File: config.mk
export PLATFORM = ihp-sg13g2
export DESIGN_NAME = bcd4decode
export DESIGN_NICKNAME = d
export VERILOG_FILES = /design/src/rtl/bcd4decode.sv
export SDC_FILE = /design/constraint.sdc
export NUM_CORES = 1
export LEC_CHECK = 0
export ABC_AREA = 1
export BUFFER_PORTS_ARGS = -buffer_cell sg13g2_buf_2
export CORE_AREA = 30 30 162 165
export DETAILED_ROUTE_END_ITERATION = 12
export DIE_AREA = 0 0 192 195
export GPL_ROUTABILITY_DRIVEN = 0
export PLACE_DENSITY = 0.56
export SKIP_LAST_GASP = 1
export SLEW_MARGIN = 20
export SYNTH_ARGS = -nofsm -noshare
export SYNTH_HDL_FRONTEND = slang
export SYNTH_SLANG_ARGS = --single-unit
File: constraint.sdc
create_clock -name clk -period 2.3 [get_ports clk]
set_input_delay 0.46 -clock clk [delete_from_list [all_inputs] [get_ports clk]]
set_output_delay 0.46 -clock clk [all_outputs]
set_load 0.005 [all_outputs]
File: src/rtl/bcd4decode.sv
// bcd4decode: sequential 4-digit BCD-to-binary converter (Horner, one digit per cycle)
//
// Ports:
//   clk    in   system clock, rising edge
//   rst    in   synchronous active-low reset
//   start  in   conversion request, honoured only while ready
//   A..D   in   BCD digits (A = ones ... D = thousands), captured on the accepting edge
//   value  out  registered binary result (VALUE_W bits)
//   err    out  registered illegal-digit flag of the last conversion
//   ready  out  high while idle
//
// Build option: define BCD_BLANK_EN to accept leading 0xF digits as blanks worth 0.
module bcd4decode #(
    parameter int VALUE_W = 14
) (
    input  logic               clk,
    input  logic               rst,
    input  logic               start,
    input  logic [3:0]         A,
    input  logic [3:0]         B,
    input  logic [3:0]         C,
    input  logic [3:0]         D,
    output logic [VALUE_W-1:0] value,
    output logic               err,
    output logic               ready
);
    typedef enum logic [1:0] {
        S_IDLE  = 2'b00,
        S_LOAD  = 2'b01,
        S_ACCUM = 2'b11,
        S_DONE  = 2'b10
    } state_t;

    state_t             r_state;
    logic [3:0][3:0]    r_dig;
    logic [VALUE_W-1:0] r_acc;
    logic [1:0]         r_idx;
    logic               r_bad;
    logic [3:0]         w_over;
    logic [3:0]         w_eff;
    logic               w_bad;

    always_comb begin
        w_over = '0;
        for (int i = 0; i < 4; i++) w_over[i] = r_dig[i] > 4'd9;
    end

`ifdef BCD_BLANK_EN
    // A digit is a leading blank when it and every more-significant digit are 0xF.
    logic [3:0] w_lead;
    assign w_lead = {&r_dig[3], &r_dig[3:2], &r_dig[3:1], &r_dig};
    assign w_bad  = |(w_over & ~w_lead);
    assign w_eff  = w_lead[r_idx] ? 4'd0 : r_dig[r_idx];
`else
    assign w_bad  = |w_over;
    assign w_eff  = r_dig[r_idx];
`endif

    assign ready = r_state == S_IDLE;

    always_ff @(posedge clk) begin
        if (!rst) begin
            r_state <= S_IDLE;
            r_dig   <= {4{4'hF}};
            r_acc   <= '0;
            r_idx   <= 2'd3;
            r_bad   <= 1'b0;
            value   <= '0;
            err     <= 1'b0;
        end else begin
            case (r_state)
                S_IDLE: if (start) begin
                    r_dig   <= {D, C, B, A};
                    r_acc   <= '0;
                    r_idx   <= 2'd3;
                    r_state <= S_LOAD;
                end
                S_LOAD: begin
                    r_bad   <= w_bad;
                    r_state <= S_ACCUM;
                end
                S_ACCUM: begin
                    // acc*10 as acc*8 + acc*2
                    r_acc   <= (r_acc << 3) + (r_acc << 1) + VALUE_W'(w_eff);
                    r_idx   <= r_idx - 2'd1;
                    r_state <= r_idx == 2'd0 ? S_DONE : S_ACCUM;
                end
                default: begin
                    value   <= r_bad ? '0 : r_acc;
                    err     <= r_bad;
                    r_state <= S_IDLE;
                end
            endcase
        end
    end
endmodule

# Yosys cells after proc, flatten, opt, wreduce, memory -nomap -nowiden
# Index checks and enable logic that the tools add are counted.
# classes
n_addsub	3
order_cmp	5
n_eq_ne	3
n_mux	10
reduce_logical	7
# op_table
op	count
14-bit two-way mux	2
14-bit case mux with 2 select lines	1
4-bit greater-than comparator, second input constant	4
14-bit adder	1
14-bit by 4-bit adder with 14-bit output	1
4-bit binary-select mux with 2-bit select	1
2-bit case mux with 3 select lines	1
2-bit logical NOT	2
2-bit two-way mux	2
4-bit two-way mux	1
2-bit case mux with 2 select lines	1
2-bit AND reduction	2
4-bit OR reduction	1
2-bit by 3-bit < comparator with 1-bit output, second input constant	1
3-bit OR reduction	1
2-bit by 1-bit equality test with 1-bit output, second input constant	1
2-bit equality test, second input constant	1
2-bit inequality test, second input constant	1
2-bit nonzero test	1
2-bit by 1-bit subtractor with 2-bit output, second input constant	1
1-bit two-way mux	1
# word_totals
ff_bits	50
inputBits	19
output_inout_bits	16
word_cells	38

# Depth between registers and ports, before layout
# Gate-level depths: netlist of run 1.
# depth
ltp_word	4
ltp_mapped	21

# Worst setup path before layout of run 1
# OpenSTA, ideal clock, no wires.
# synth_timing
kind	register to register
from	reg r_idx[0]
to	reg r_acc[12]
setup_time_ns	0.120
arrival_time_ns	1.530
path_slack_ns	0.650
stages_incl_launch_ff	21
n_path_buf	1
path_cell_list	dfrbpq_1 -> buf_16 -> nand2_2 -> nand3_1 -> nand2_2 -> xnor2_1 -> nand3_1 -> nand2_2 -> nand2_2 -> nand2_2 -> nand2_1 -> nand2_2 -> nand3_1 -> nand2_2 -> nand3_1 -> nand2_2 -> nand2_2 -> nand2_2 -> nor2_1 -> nand3b_1 -> nand2_1
# synth_between
elab_chain_cells	4
# synth_rtl
item	line	source
from (decl)	37	logic [1:0] r_idx;
from (signal assigned)	85	r_idx <= r_idx - 2'd1;
4-bit binary-select mux with 2-bit select	56	assign w_eff = r_dig[r_idx];
4-bit two-way mux (implied by the code)	56	
14-bit by 4-bit adder with 14-bit output	84	r_acc <= (r_acc << 3) + (r_acc << 1) + VALUE_W'(w_eff);
14-bit case mux with 2 select lines	71	case (r_state)
to (signal assigned)	84	
to (decl)	36	logic [VALUE_W-1:0] r_acc;
# Every way passes these cells. The select of a mux whose other input is x is not followed.
# A chain may end at the register's enable or synchronous reset.

# Worst setup path after layout of run 1
# Same ends and word-level chain as after synthesis.

==> results.json, run 1 <==
{
  "status": "completed",
  "yosysTopAreaCell": "dfrbpq_1",
  "fin_nets": 477,
  "totalPowerFinal_w": 0.00167,
  "fin_util": 0.345,
  "cts_buffers": 9,
  "cts_tree": "built",
  "n_antenna_cell": 0,
  "hold_path.class": "register to register",
  "drtAntennaViolNets": 0,
  "multi_input_area_sq_um": 2310,
  "grt-ovfl-total": 0,
  "end_kind": "register",
  "syn_inst": 356,
  "synth.avg_cell_area_sq_um": 14.5,
  "critical_path.top_delay_family": "simple AND/OR/NAND/NOR gates",
  "fin_cells": 462,
  "synth_top_area_frac": 0.476,
  "yosysSeqAreaShare": 0.476,
  "vias": 2405,
  "place_inst": 447,
  "period_share": 0.865,
  "grt_antenna_before_repair": 0,
  "period_needed_ns": 1.99,
  "ios": 35,
  "netlist_area_sq_um": 5150,
  "routed_via_density": 5.21,
  "postCtsSetupRepairBufs": 0,
  "path_common_cell": "nand2_2",
  "grt_pass1_vias": 2550,
  "hold_violations": 0,
  "power.density_nw_per_um2": 279,
  "tns_ns": 0,
  "worstSetupStartpointType": "register",
  "muxShareOfSynthArea": 0,
  "remaining_drc_errors": 0,
  "setup_ws_ns": 0.311,
  "cts_resized": 0,
  "synth_area_leaders": "dfrbpq_1 48%, o21ai_1 9.5%, nand2_1 6.8%, a21oi_1 6.3%, nand3_1 6.3%",
  "critPathRequiredTime_ns": 2.42,
  "worst-path-buf-inv": 1,
  "crit_chain": "buf_1, nand2_1, nand3_1, nand2_2, o21ai_1, xor2_1, nand2_2, nand2_2, nand2_1, nand2_2, nand3_1, nand2_2, nand3_1, nand2_2, nand2_2, nand2_2, nor2_1, nand3b_1, nand2_1",
  "worstPathMaxFanout": 8,
  "die_area_sq_um": 37400,
  "synth_comb_area_leader": "simple AND/OR/NAND/NOR gates",
  "crit_arrival_ns": 2.11,
  "path_class": "register to register",
  "drive_above_1_share": 0.136,
  "drt_iter0_drc": 78,
  "io_buffers": 34,
  "setup_viol_count_final": 0,
  "yosys_warnings": 1,
  "ctsHoldBuffers": 0,
  "post_drt_wl_per_cell_um": 20.8,
  "row_count": 35,
  "p_leak_nw": 721,
  "dr.pass1.iters": 4,
  "synth-xor-area-share": 0.0649,
  "grt_use_total": 0.0361,
  "fp.dieH_um": 195,
  "fp.dieW_um": 192,
  "clock.fmax_mhz": 503,
  "max_stage_delay_ns": 0.32,
  "n_tap_cell": 0,
  "vdd_ir_drop_max_uv": 2440,
  "synth_compound_area_frac": 0.171,
  "cts_max_level": 3,
  "clk_transition_reported_paths_ns": 0.05,
  "root_buffer": "buf_4",
  "synth_flop_cell": "dfrbpq_1",
  "area_growth_syn_to_layout_pct": 16.5,
  "grt_pass1_wl_um": 15500,
  "pre_cts_slack_ns": 0.344,
  "floorplan.initialDensity": 0.296,
  "nFillCells": 1199,
  "ys_ff_latch": 50,
  "rsz0062_at_grt": "no",
  "relSlewSlack": 0.886,
  "synth-simple-area-share": 0.214,
  "cts.path.max_buffers": 2,
  "regArea_sq_um": 2450,
  "max_cap_violations": 0,
  "worst_pin_slew_ns": 0.286,
  "insertion_delay_ns": 0.24,
  "drv_fanout": 0,
  "core_sq_um": 17400,
  "dpl.hpwl_um": 7870,
  "cp_slowest_cell": "dfrbpq_1",
  "wl_um": 9610,
  "synth_cell_type_count": 24,
  "numClockSinks": 50,
  "drv_slew": 0,
  "fin_skew_ns": 0.00489,
  "grt_max_degree": 9
}
## metrics by stage
step                instance area, sq um  hold slack (ns)
floorplan                           5500            0.266
global placement                    5830            0.281
detailed placement                  5830            0.287
CTS                                 5990            0.301
global route                        5990            0.323
finish                              5990            0.295
## layout by cell type (no fill, tap or decap), drive strengths merged
cell type and instances:
a21oi 37, a221oi 1, a22oi 3, and2 1, buf 61, dfrbpq 50
inv 53, nand2 65, nand2b 1, nand3 36, nand3b 1, nand4 1
nor2 20, nor2b 2, nor3 2, nor4 1, o21ai 54, tiehi 50
xnor2 13, xor2 10
## layout make-up
class,count,share of cell area
sequential,50,0.409
multi-input combinational,248,0.386
clock inverter,6,0.00545
clock buffer,9,0.0218
tie,50,0.0605
timing repair buffer,52,0.0732
inverter,47,0.0448
## logic make-up (layout without fill, tap and decap cells)
group	count (synthesis)	count (layout)
other	1	50
buffers and inverters	57	114
AND/OR/NAND/NOR	130	130
flip-flops	50	50
XOR/XNOR	23	23
AO/OA/AOI/OAI	95	95
## where the power goes
| part | internal [W] | switching [W] |
|---|---|---|
| Clock | 0.000152 | 0.000197 |
| Combinational | 0.0000410 | 0.0000839 |
| Sequential | 0.00118 | 0.0000145 |
## worst reg2reg max path, delay by kind of cell, from the launching register on
family / cells / stage delay [ns]
buffers and inverters: 1 / 0.20
AND/OR/NAND/NOR: 16 / 1.01
XOR/XNOR: 1 / 0.20
AO/OA/AOI/OAI: 1 / 0.13
flip-flops: 1 / 0.32
## state kept, by name (all words and copies together) (netlist names)
signal / cells
r_bad: 1
err: 1
r_idx: 2
r_dig: 16
r_acc: 14
r_state: 2
value: 14
## cells in the mapped netlist (all sizes together) (2+ instances only)
cell / n
o21ai: 54
xnor2: 13
buf: 10
nor2b: 2
nand3: 36
nor3: 2
nor2: 20
a21oi: 37
a22oi: 3
inv: 47
dfrbpq: 50
xor2: 10
nand2: 65
## worst paths after layout
kind | start | to | slack [ns] | cells after the start
max | r_idx[0] | r_acc[12] | 0.31 | 19
min | r_state[0] | r_state[1] | 0.30 | 2
max reg2reg | r_idx[0] | r_acc[12] | 0.31 | 19
min reg2reg | r_state[0] | r_state[1] | 0.30 | 2
## layer usage
metal | track usage | routed length, um | part of all wire
Metal3 | 0.0633 | 4490 | 0.47
Metal5 | 0 | 0 | 0
Metal2 | 0.0828 | 5020 | 0.52
Metal4 | 0 | 102 | 0.011
(Power assumes the default switching activity.)
==> run 2, diff against run 1 <==
--- a/config.mk
+++ b/config.mk
@@ -5,13 +5,13 @@
 export SDC_FILE = /design/constraint.sdc
 export NUM_CORES = 1
 export LEC_CHECK = 0
-export ABC_AREA = 1
+export ABC_AREA = 0
 export BUFFER_PORTS_ARGS = -buffer_cell sg13g2_buf_2
-export CORE_AREA = 30 30 162 165
+export CORE_AREA = 30 30 176 179
 export DETAILED_ROUTE_END_ITERATION = 12
-export DIE_AREA = 0 0 192 195
+export DIE_AREA = 0 0 206 209
 export GPL_ROUTABILITY_DRIVEN = 0
-export PLACE_DENSITY = 0.56
+export PLACE_DENSITY = 0.55
 export SKIP_LAST_GASP = 1
 export SLEW_MARGIN = 20
 export SYNTH_ARGS = -nofsm -noshare
==> run 2 against run 1 <==
Worst setup slack lost 0.26 ns. Die area is 15% higher. Non-clock buffer count rose by 40. Global-route usage up 0.51 points. Core utilization is 0.43 points lower. Clock skew is essentially flat. Cell count is 22% higher. Sequential power about the same. First-iteration DRC count rose by 71%. Clock-buffer cell count stayed put. Fmax decreased by 12%. Flip-flop and latch count is the same.
==> results.json, run 2 <==
{
  "synth_cell_type_count": 31,
  "cts_buffers": 9,
  "cts_tree": "built",
  "n_tap_cell": 0,
  "relSlewSlack": 0.846,
  "yosysSeqAreaShare": 0.392,
  "worstSetupStartpointType": "register",
  "cts_max_level": 3,
  "floorplan.initialDensity": 0.291,
  "die_area_sq_um": 43100,
  "cts.path.max_buffers": 2,
  "power.density_nw_per_um2": 260,
  "ys_ff_latch": 50,
  "p_sw_w": 0.000348,
  "totalPowerFinal_w": 0.00189,
  "drv_fanout": 0,
  "tns_ns": 0,
  "yosysTopAreaCell": "dfrbpq_1",
  "fin_skew_ns": 0.00456,
  "critPathRequiredTime_ns": 2.35,
  "status": "completed",
  "numClockSinks": 50,
  "area_growth_syn_to_layout_pct": 16.8,
  "wl_metal2_um": 6870,
  "vdd_ir_drop_max_uv": 3370,
  "syn_inst": 445,
  "reg2reg_from": "r_idx[0]",
  "mostFrequentLayoutCells": "71 x nand2_1, 52 x buf_1, 50 x tiehi",
  "yosys_warnings": 1,
  "period_share": 0.978,
  "synth_area_leaders": "dfrbpq_1 39%, nand2_1 8.3%, o21ai_1 5.7%, xnor2_1 4.9%, a22oi_1 4.0%",
  "drv_slew": 0,
  "worst_pin_slew_ns": 0.387,
  "ys_top_cells_by_count": "71 x nand2_1, 50 x dfrbpq_1, 39 x o21ai_1, 34 x buf_1, 27 x nand3_1",
  "fin_nets": 580,
  "p_sw_frac": 0.184,
  "fin_util": 0.340,
  "ios": 35,
  "seq_power_share": 0.635,
  "stdcell_area_sq_um": 7290,
  "dpl.hpwl_um": 10200,
  "drtAntennaViolNets": 0,
  "hold_violations": 0,
  "core_sq_um": 21400,
  "crit_arrival_ns": 2.30,
  "root_buffer": "buf_8",
  "fp.dieW_um": 206,
  "p_leak_nw": 905,
  "netlist_area_sq_um": 6250,
  "largest_reg_flops": 16,
  "dr.pass1.iters": 4,
  "yosysMostFrequentCell": "nand2_1",
  "worstPathMaxFanout": 4,
  "path_class": "register to register",
  "n_antenna_cell": 0,
  "synth_top_area_frac": 0.392,
  "grt-ovfl-total": 0,
  "synth.avg_cell_area_sq_um": 14.0,
  "clock_power_share": 0.281,
  "drt_iter0_drc": 133,
  "max_cap_violations": 0,
  "row_count": 39,
  "period_needed_ns": 2.25,
  "vias": 3328,
  "min-delay-start": "r_dig[8]",
  "io_buffers": 34,
  "fin_cells": 565,
  "routed_via_density": 5.89,
  "grt_max_degree": 9,
  "grt_use_total": 0.0413,
  "power.internal_w": 0.00154,
  "dr_wl_metal4_um": 434,
  "end_kind": "register",
  "crit_start": "r_idx[0]",
  "remaining_drc_errors": 0,
  "rsz0062_at_grt": "yes",
  "post_drt_wl_per_cell_um": 23.0,
  "fp.dieH_um": 209,
  "grt_pass1_vias": 3355,
  "final_common_cell": "nand2_1",
  "grt_pass1_wl_um": 20900,
  "clock.fmax_mhz": 445,
  "ctsHoldBuffers": 0,
  "hold_path.class": "register to register",
  "clk_transition_reported_paths_ns": 0.03,
  "place_area_sq_um": 6970,
  "largest_register": "r_dig",
  "drive_above_1_share": 0.0973,
  "setup_viol_count_final": 0,
  "wl_metal3_um": 5690,
  "place_inst": 542,
  "largestRegisters": "r_dig: 16 flops, r_acc: 14 flops, value: 14 flops",
  "synth_flop_cell": "dfrbpq_1",
  "grt_antenna_before_repair": 0,
  "wl_um": 13000,
  "pwr-share-comb": 0.084,
  "insertion_delay_ns": 0.18
}
==> run 2: per-layer routing <==
layer | vias to the layer above | share of wire | track usage
Metal5 | - | 0.00015 | 0
Metal4 | 2 | 0.033 | 0.000400
Metal1 | 1752 | - | -
Metal2 | 1490 | 0.53 | 0.102
Metal3 | 84 | 0.44 | 0.0661
==> run 2: stage by stage <==
stage	hold WS, ns	setup WS, ns
final	0.313	0.0515
after global routing	0.333	-0.120
after CTS	0.317	0.0139
after detailed placement	0.307	0.00226
after global placement	0.296	0.0766
after floorplan	0.290	0.00567
==> run 2: power by group through the flow <==
stage | Combinational, W | Sequential, W | Clock, W
5_1_grt | 0.000178 | 0.00121 | 0.000588
2_1_floorplan | 0.000116 | 0.00120 | 0
3_3_place_gp | 0.000151 | 0.00121 | 0
3_5_place_dp | 0.000153 | 0.00121 | 0
6_report | 0.000159 | 0.00120 | 0.000532
4_1_cts | 0.000154 | 0.00120 | 0.000554
==> run 2: layout make-up <==
type | count | area (sq um)
clock buffer | 9 | 212
clock inverter | 6 | 32.7
fill | 1467 | 14100
inverter | 26 | 142
multi-input combinational | 332 | 3350
sequential | 50 | 2450
tie | 50 | 363
timing repair buffer | 92 | 740
==> run 2: cells by family (layout without fill, tap and decap cells) <==
family                 after synthesis  in the layout  share of synthesized area
AO/OA/AOI/OAI                      104            104                      0.171
XOR/XNOR                            29             29                     0.0674
other                                1             50                    0.00116
multiplexers                         8              8                     0.0360
buffers and inverters               62            133                     0.0709
flip-flops                          50             50                      0.392
AND/OR/NAND/NOR                    191            191                      0.261
==> run 2: path summary, 6_finish.rpt <==
path / to / slack (ns) / cells past startpoint
min: r_dig[8] / 0.31 / 2
min reg2reg: r_dig[8] / 0.31 / 2
max reg2reg: r_acc[13] / 0.05 / 14
max: r_acc[13] / 0.05 / 14
==> run 2: worst max-delay path: stages, from the launching register on <==
cell and delay [ns]:
dfrbpq_2 0.23, mux4_1 0.27, xnor2_1 0.14, mux2_1 0.20, buf_1 0.08, a22oi_1 0.10
or4_1 0.16, nor3_2 0.05, a221oi_1 0.14, buf_2 0.14, nand4_1 0.11, a22oi_1 0.14
mux2_1 0.19, and4_1 0.09, o21ai_1 0.07
==> run 2: timing repair <==
| item | in CTS | in global routing |
|---|---|---|
| setup endpoints to repair | 2 | 4 |
| gates resized for setup | 0 | 7 |
| setup buffers | 1 | 7 |
| pin swaps | 1 | 7 |
==> run 3, diff against run 2 <==
--- a/config.mk
+++ b/config.mk
@@ -8,10 +8,12 @@
 export ABC_AREA = 0
 export BUFFER_PORTS_ARGS = -buffer_cell sg13g2_buf_2
 export CORE_AREA = 30 30 176 179
+export CTS_CLUSTER_DIAMETER = 40
 export DETAILED_ROUTE_END_ITERATION = 12
 export DIE_AREA = 0 0 206 209
 export GPL_ROUTABILITY_DRIVEN = 0
 export PLACE_DENSITY = 0.55
+export SETUP_SLACK_MARGIN = 0.2
 export SKIP_LAST_GASP = 1
 export SLEW_MARGIN = 20
 export SYNTH_ARGS = -nofsm -noshare
==> run 3 against run 2 <==
Clock power up 2%. Sequential power about the same. Worst setup slack lost 0.017 ns. Non-clock buffer count increased by 14. Power rose by 1.0%. Critical path type unchanged.
==> results.json, run 3 (synthesis results as in run 2) <==
{
  "vdd_ir_drop_max_uv": 6220,
  "drtAntennaViolNets": 0,
  "post_drt_wl_per_cell_um": 23.4,
  "holdPathStages": 2,
  "fin_nets": 594,
  "root_buffer": "buf_8",
  "worstPathMaxFanout": 5,
  "totalPowerFinal_w": 0.00191,
  "setup_viol_count_final": 0,
  "largest_register": "r_dig",
  "fin_util": 0.346,
  "seq_power_share": 0.629,
  "cts_buffers": 9,
  "drv_fanout": 0,
  "cts_tree": "built",
  "multi_input_area_sq_um": 3360,
  "grt_use_total": 0.0415,
  "power.density_nw_per_um2": 258,
  "grt_pass1_vias": 3351,
  "area_growth_syn_to_layout_pct": 18.9,
  "insertion_delay_ns": 0.18,
  "crit_chain": "mux4_1, buf_2, nor2_2, buf_2, o21ai_1, a22oi_1, or4_1, nand2_1, o21ai_1, buf_1, nand4_1, a22oi_1, mux2_1, and4_1, o21ai_1",
  "floorplan.initialDensity": 0.291,
  "critical_path.top_delay_family": "compound AO/OA/AOI/OAI gates",
  "reg2reg_from": "r_idx[0]",
  "largest_reg_flops": 16,
  "worst-path-buf-inv": 3,
  "largestRegisters": "r_dig: 16 flops, r_acc: 14 flops, value: 14 flops",
  "n_antenna_cell": 0,
  "dpl.hpwl_um": 10200,
  "hold_path.class": "register to register",
  "die_area_sq_um": 43100,
  "vias": 3422,
  "routed_via_density": 5.90,
  "critPathRequiredTime_ns": 2.35,
  "rr_worst_depth": 15,
  "clk_transition_reported_paths_ns": 0.03,
  "p_leak_nw": 894,
  "crit_arrival_ns": 2.31,
  "status": "completed",
  "hold_violations": 0,
  "fp.dieW_um": 206,
  "cp_slowest_cell": "mux4_1",
  "dr.pass1.iters": 4,
  "path_class": "register to register",
  "path_common_cell": "o21ai_1",
  "worstSetupStartpointType": "register",
  "end_kind": "register",
  "power.internal_w": 0.00156,
  "io_buffers": 34,
  "regArea_sq_um": 2450,
  "worst_pin_slew_ns": 0.389,
  "grt_pass1_wl_um": 20900,
  "grt_antenna_before_repair": 0,
  "core_sq_um": 21400,
  "mostFrequentLayoutCells": "70 x nand2_1, 63 x buf_1, 50 x tiehi",
  "fp.dieH_um": 209,
  "drt_iter0_drc": 184,
  "min-delay-start": "value[13]",
  "clock.fmax_mhz": 441,
  "drive_above_1_share": 0.109,
  "row_count": 39,
  "grt-ovfl-total": 0,
  "clock_power_share": 0.283,
  "cts_max_level": 3,
  "wl_um": 13600,
  "fin_skew_ns": 0.00401,
  "drv_slew": 0,
  "relSlewSlack": 0.845,
  "p_sw_frac": 0.186,
  "n_tap_cell": 0,
  "pwr-share-comb": 0.088,
  "cts.path.max_buffers": 2,
  "nFillCells": 1471,
  "r2r_end": "r_acc[13]",
  "r2r_slack_ns": 0.03,
  "grt_max_degree": 9,
  "p_sw_w": 0.000357,
  "final_common_cell": "nand2_1",
  "max_stage_delay_ns": 0.27,
  "ios": 35,
  "numClockSinks": 50,
  "rsz0062_at_grt": "yes",
  "max_cap_violations": 0,
  "worstHoldEndpoint": "value[13]",
  "remaining_drc_errors": 0,
  "period_share": 0.985,
  "period_needed_ns": 2.27
}
## run 3: per-layer routing
layer   vias to the layer above  track usage  wire, um
Metal2                     1549        0.104      7070
Metal3                       92       0.0654      5910
Metal1                     1781            -         -
Metal5                        -            0         0
Metal4                        0            0       578
## run 3: how the worst max path moves through the flow
stage / from / end / cells after the start
floorplan: r_idx[0] / r_acc[13] / 13
global placement: r_idx[0] / r_acc[13] / 13
detailed placement: r_idx[0] / r_acc[13] / 13
CTS: r_idx[0] / r_acc[13] / 13
global route: r_idx[0] / r_acc[12] / 16
finish: r_idx[0] / r_acc[13] / 15
## run 3: cell type report
class,count,share of cell area
Clock buffer,10,0.0296
Clock inverter,6,0.00440
Inverter,26,0.0191
Multi-Input combinational cell,332,0.452
Sequential cell,50,0.330
Tie cell,50,0.0489
Timing Repair Buffer,106,0.115
## run 3: tightest hold or removal path: stages (launching register included)
cell	delay, ns
dfrbpq_1	0.18
a21oi_1	0.07
nor2_1	0.03
## run 3: what timing repair did
| item | 4_1_cts | 5_1_grt |
|---|---|---|
| hold buffers | 0 | 0 |
| resized for setup | 1 | 8 |
| setup endpoints to repair | 3 | 5 |
| setup buffers | 16 | 21 |
| pin swaps | 7 | 20 |
## run 3: metrics by stage
stage | hold slack, ns | setup slack (ns) | std cells | cell area, sq um | setup TNS, ns
3_3_place_gp | 0.298 | 0.104 | 527 | 6870 | 0
6_report | 0.310 | 0.0348 | 580 | 7420 | 0
4_1_cts | 0.311 | 0.0708 | 559 | 7240 | 0
3_5_place_dp | 0.304 | -0.0206 | 527 | 6870 | -0.0206
2_1_floorplan | 0.290 | 0.0831 | 494 | 6600 | 0
5_1_grt | 0.325 | -0.117 | 580 | 7420 | -0.246
## run 3: power groups by stage
stage | clock, W | combinational (W) | sequential, W
2_1_floorplan | 0 | 0.000116 | 0.00120
3_3_place_gp | 0 | 0.000147 | 0.00122
3_5_place_dp | 0 | 0.000149 | 0.00122
4_1_cts | 0.000563 | 0.000157 | 0.00120
5_1_grt | 0.000597 | 0.000190 | 0.00121
6_report | 0.000541 | 0.000168 | 0.00120
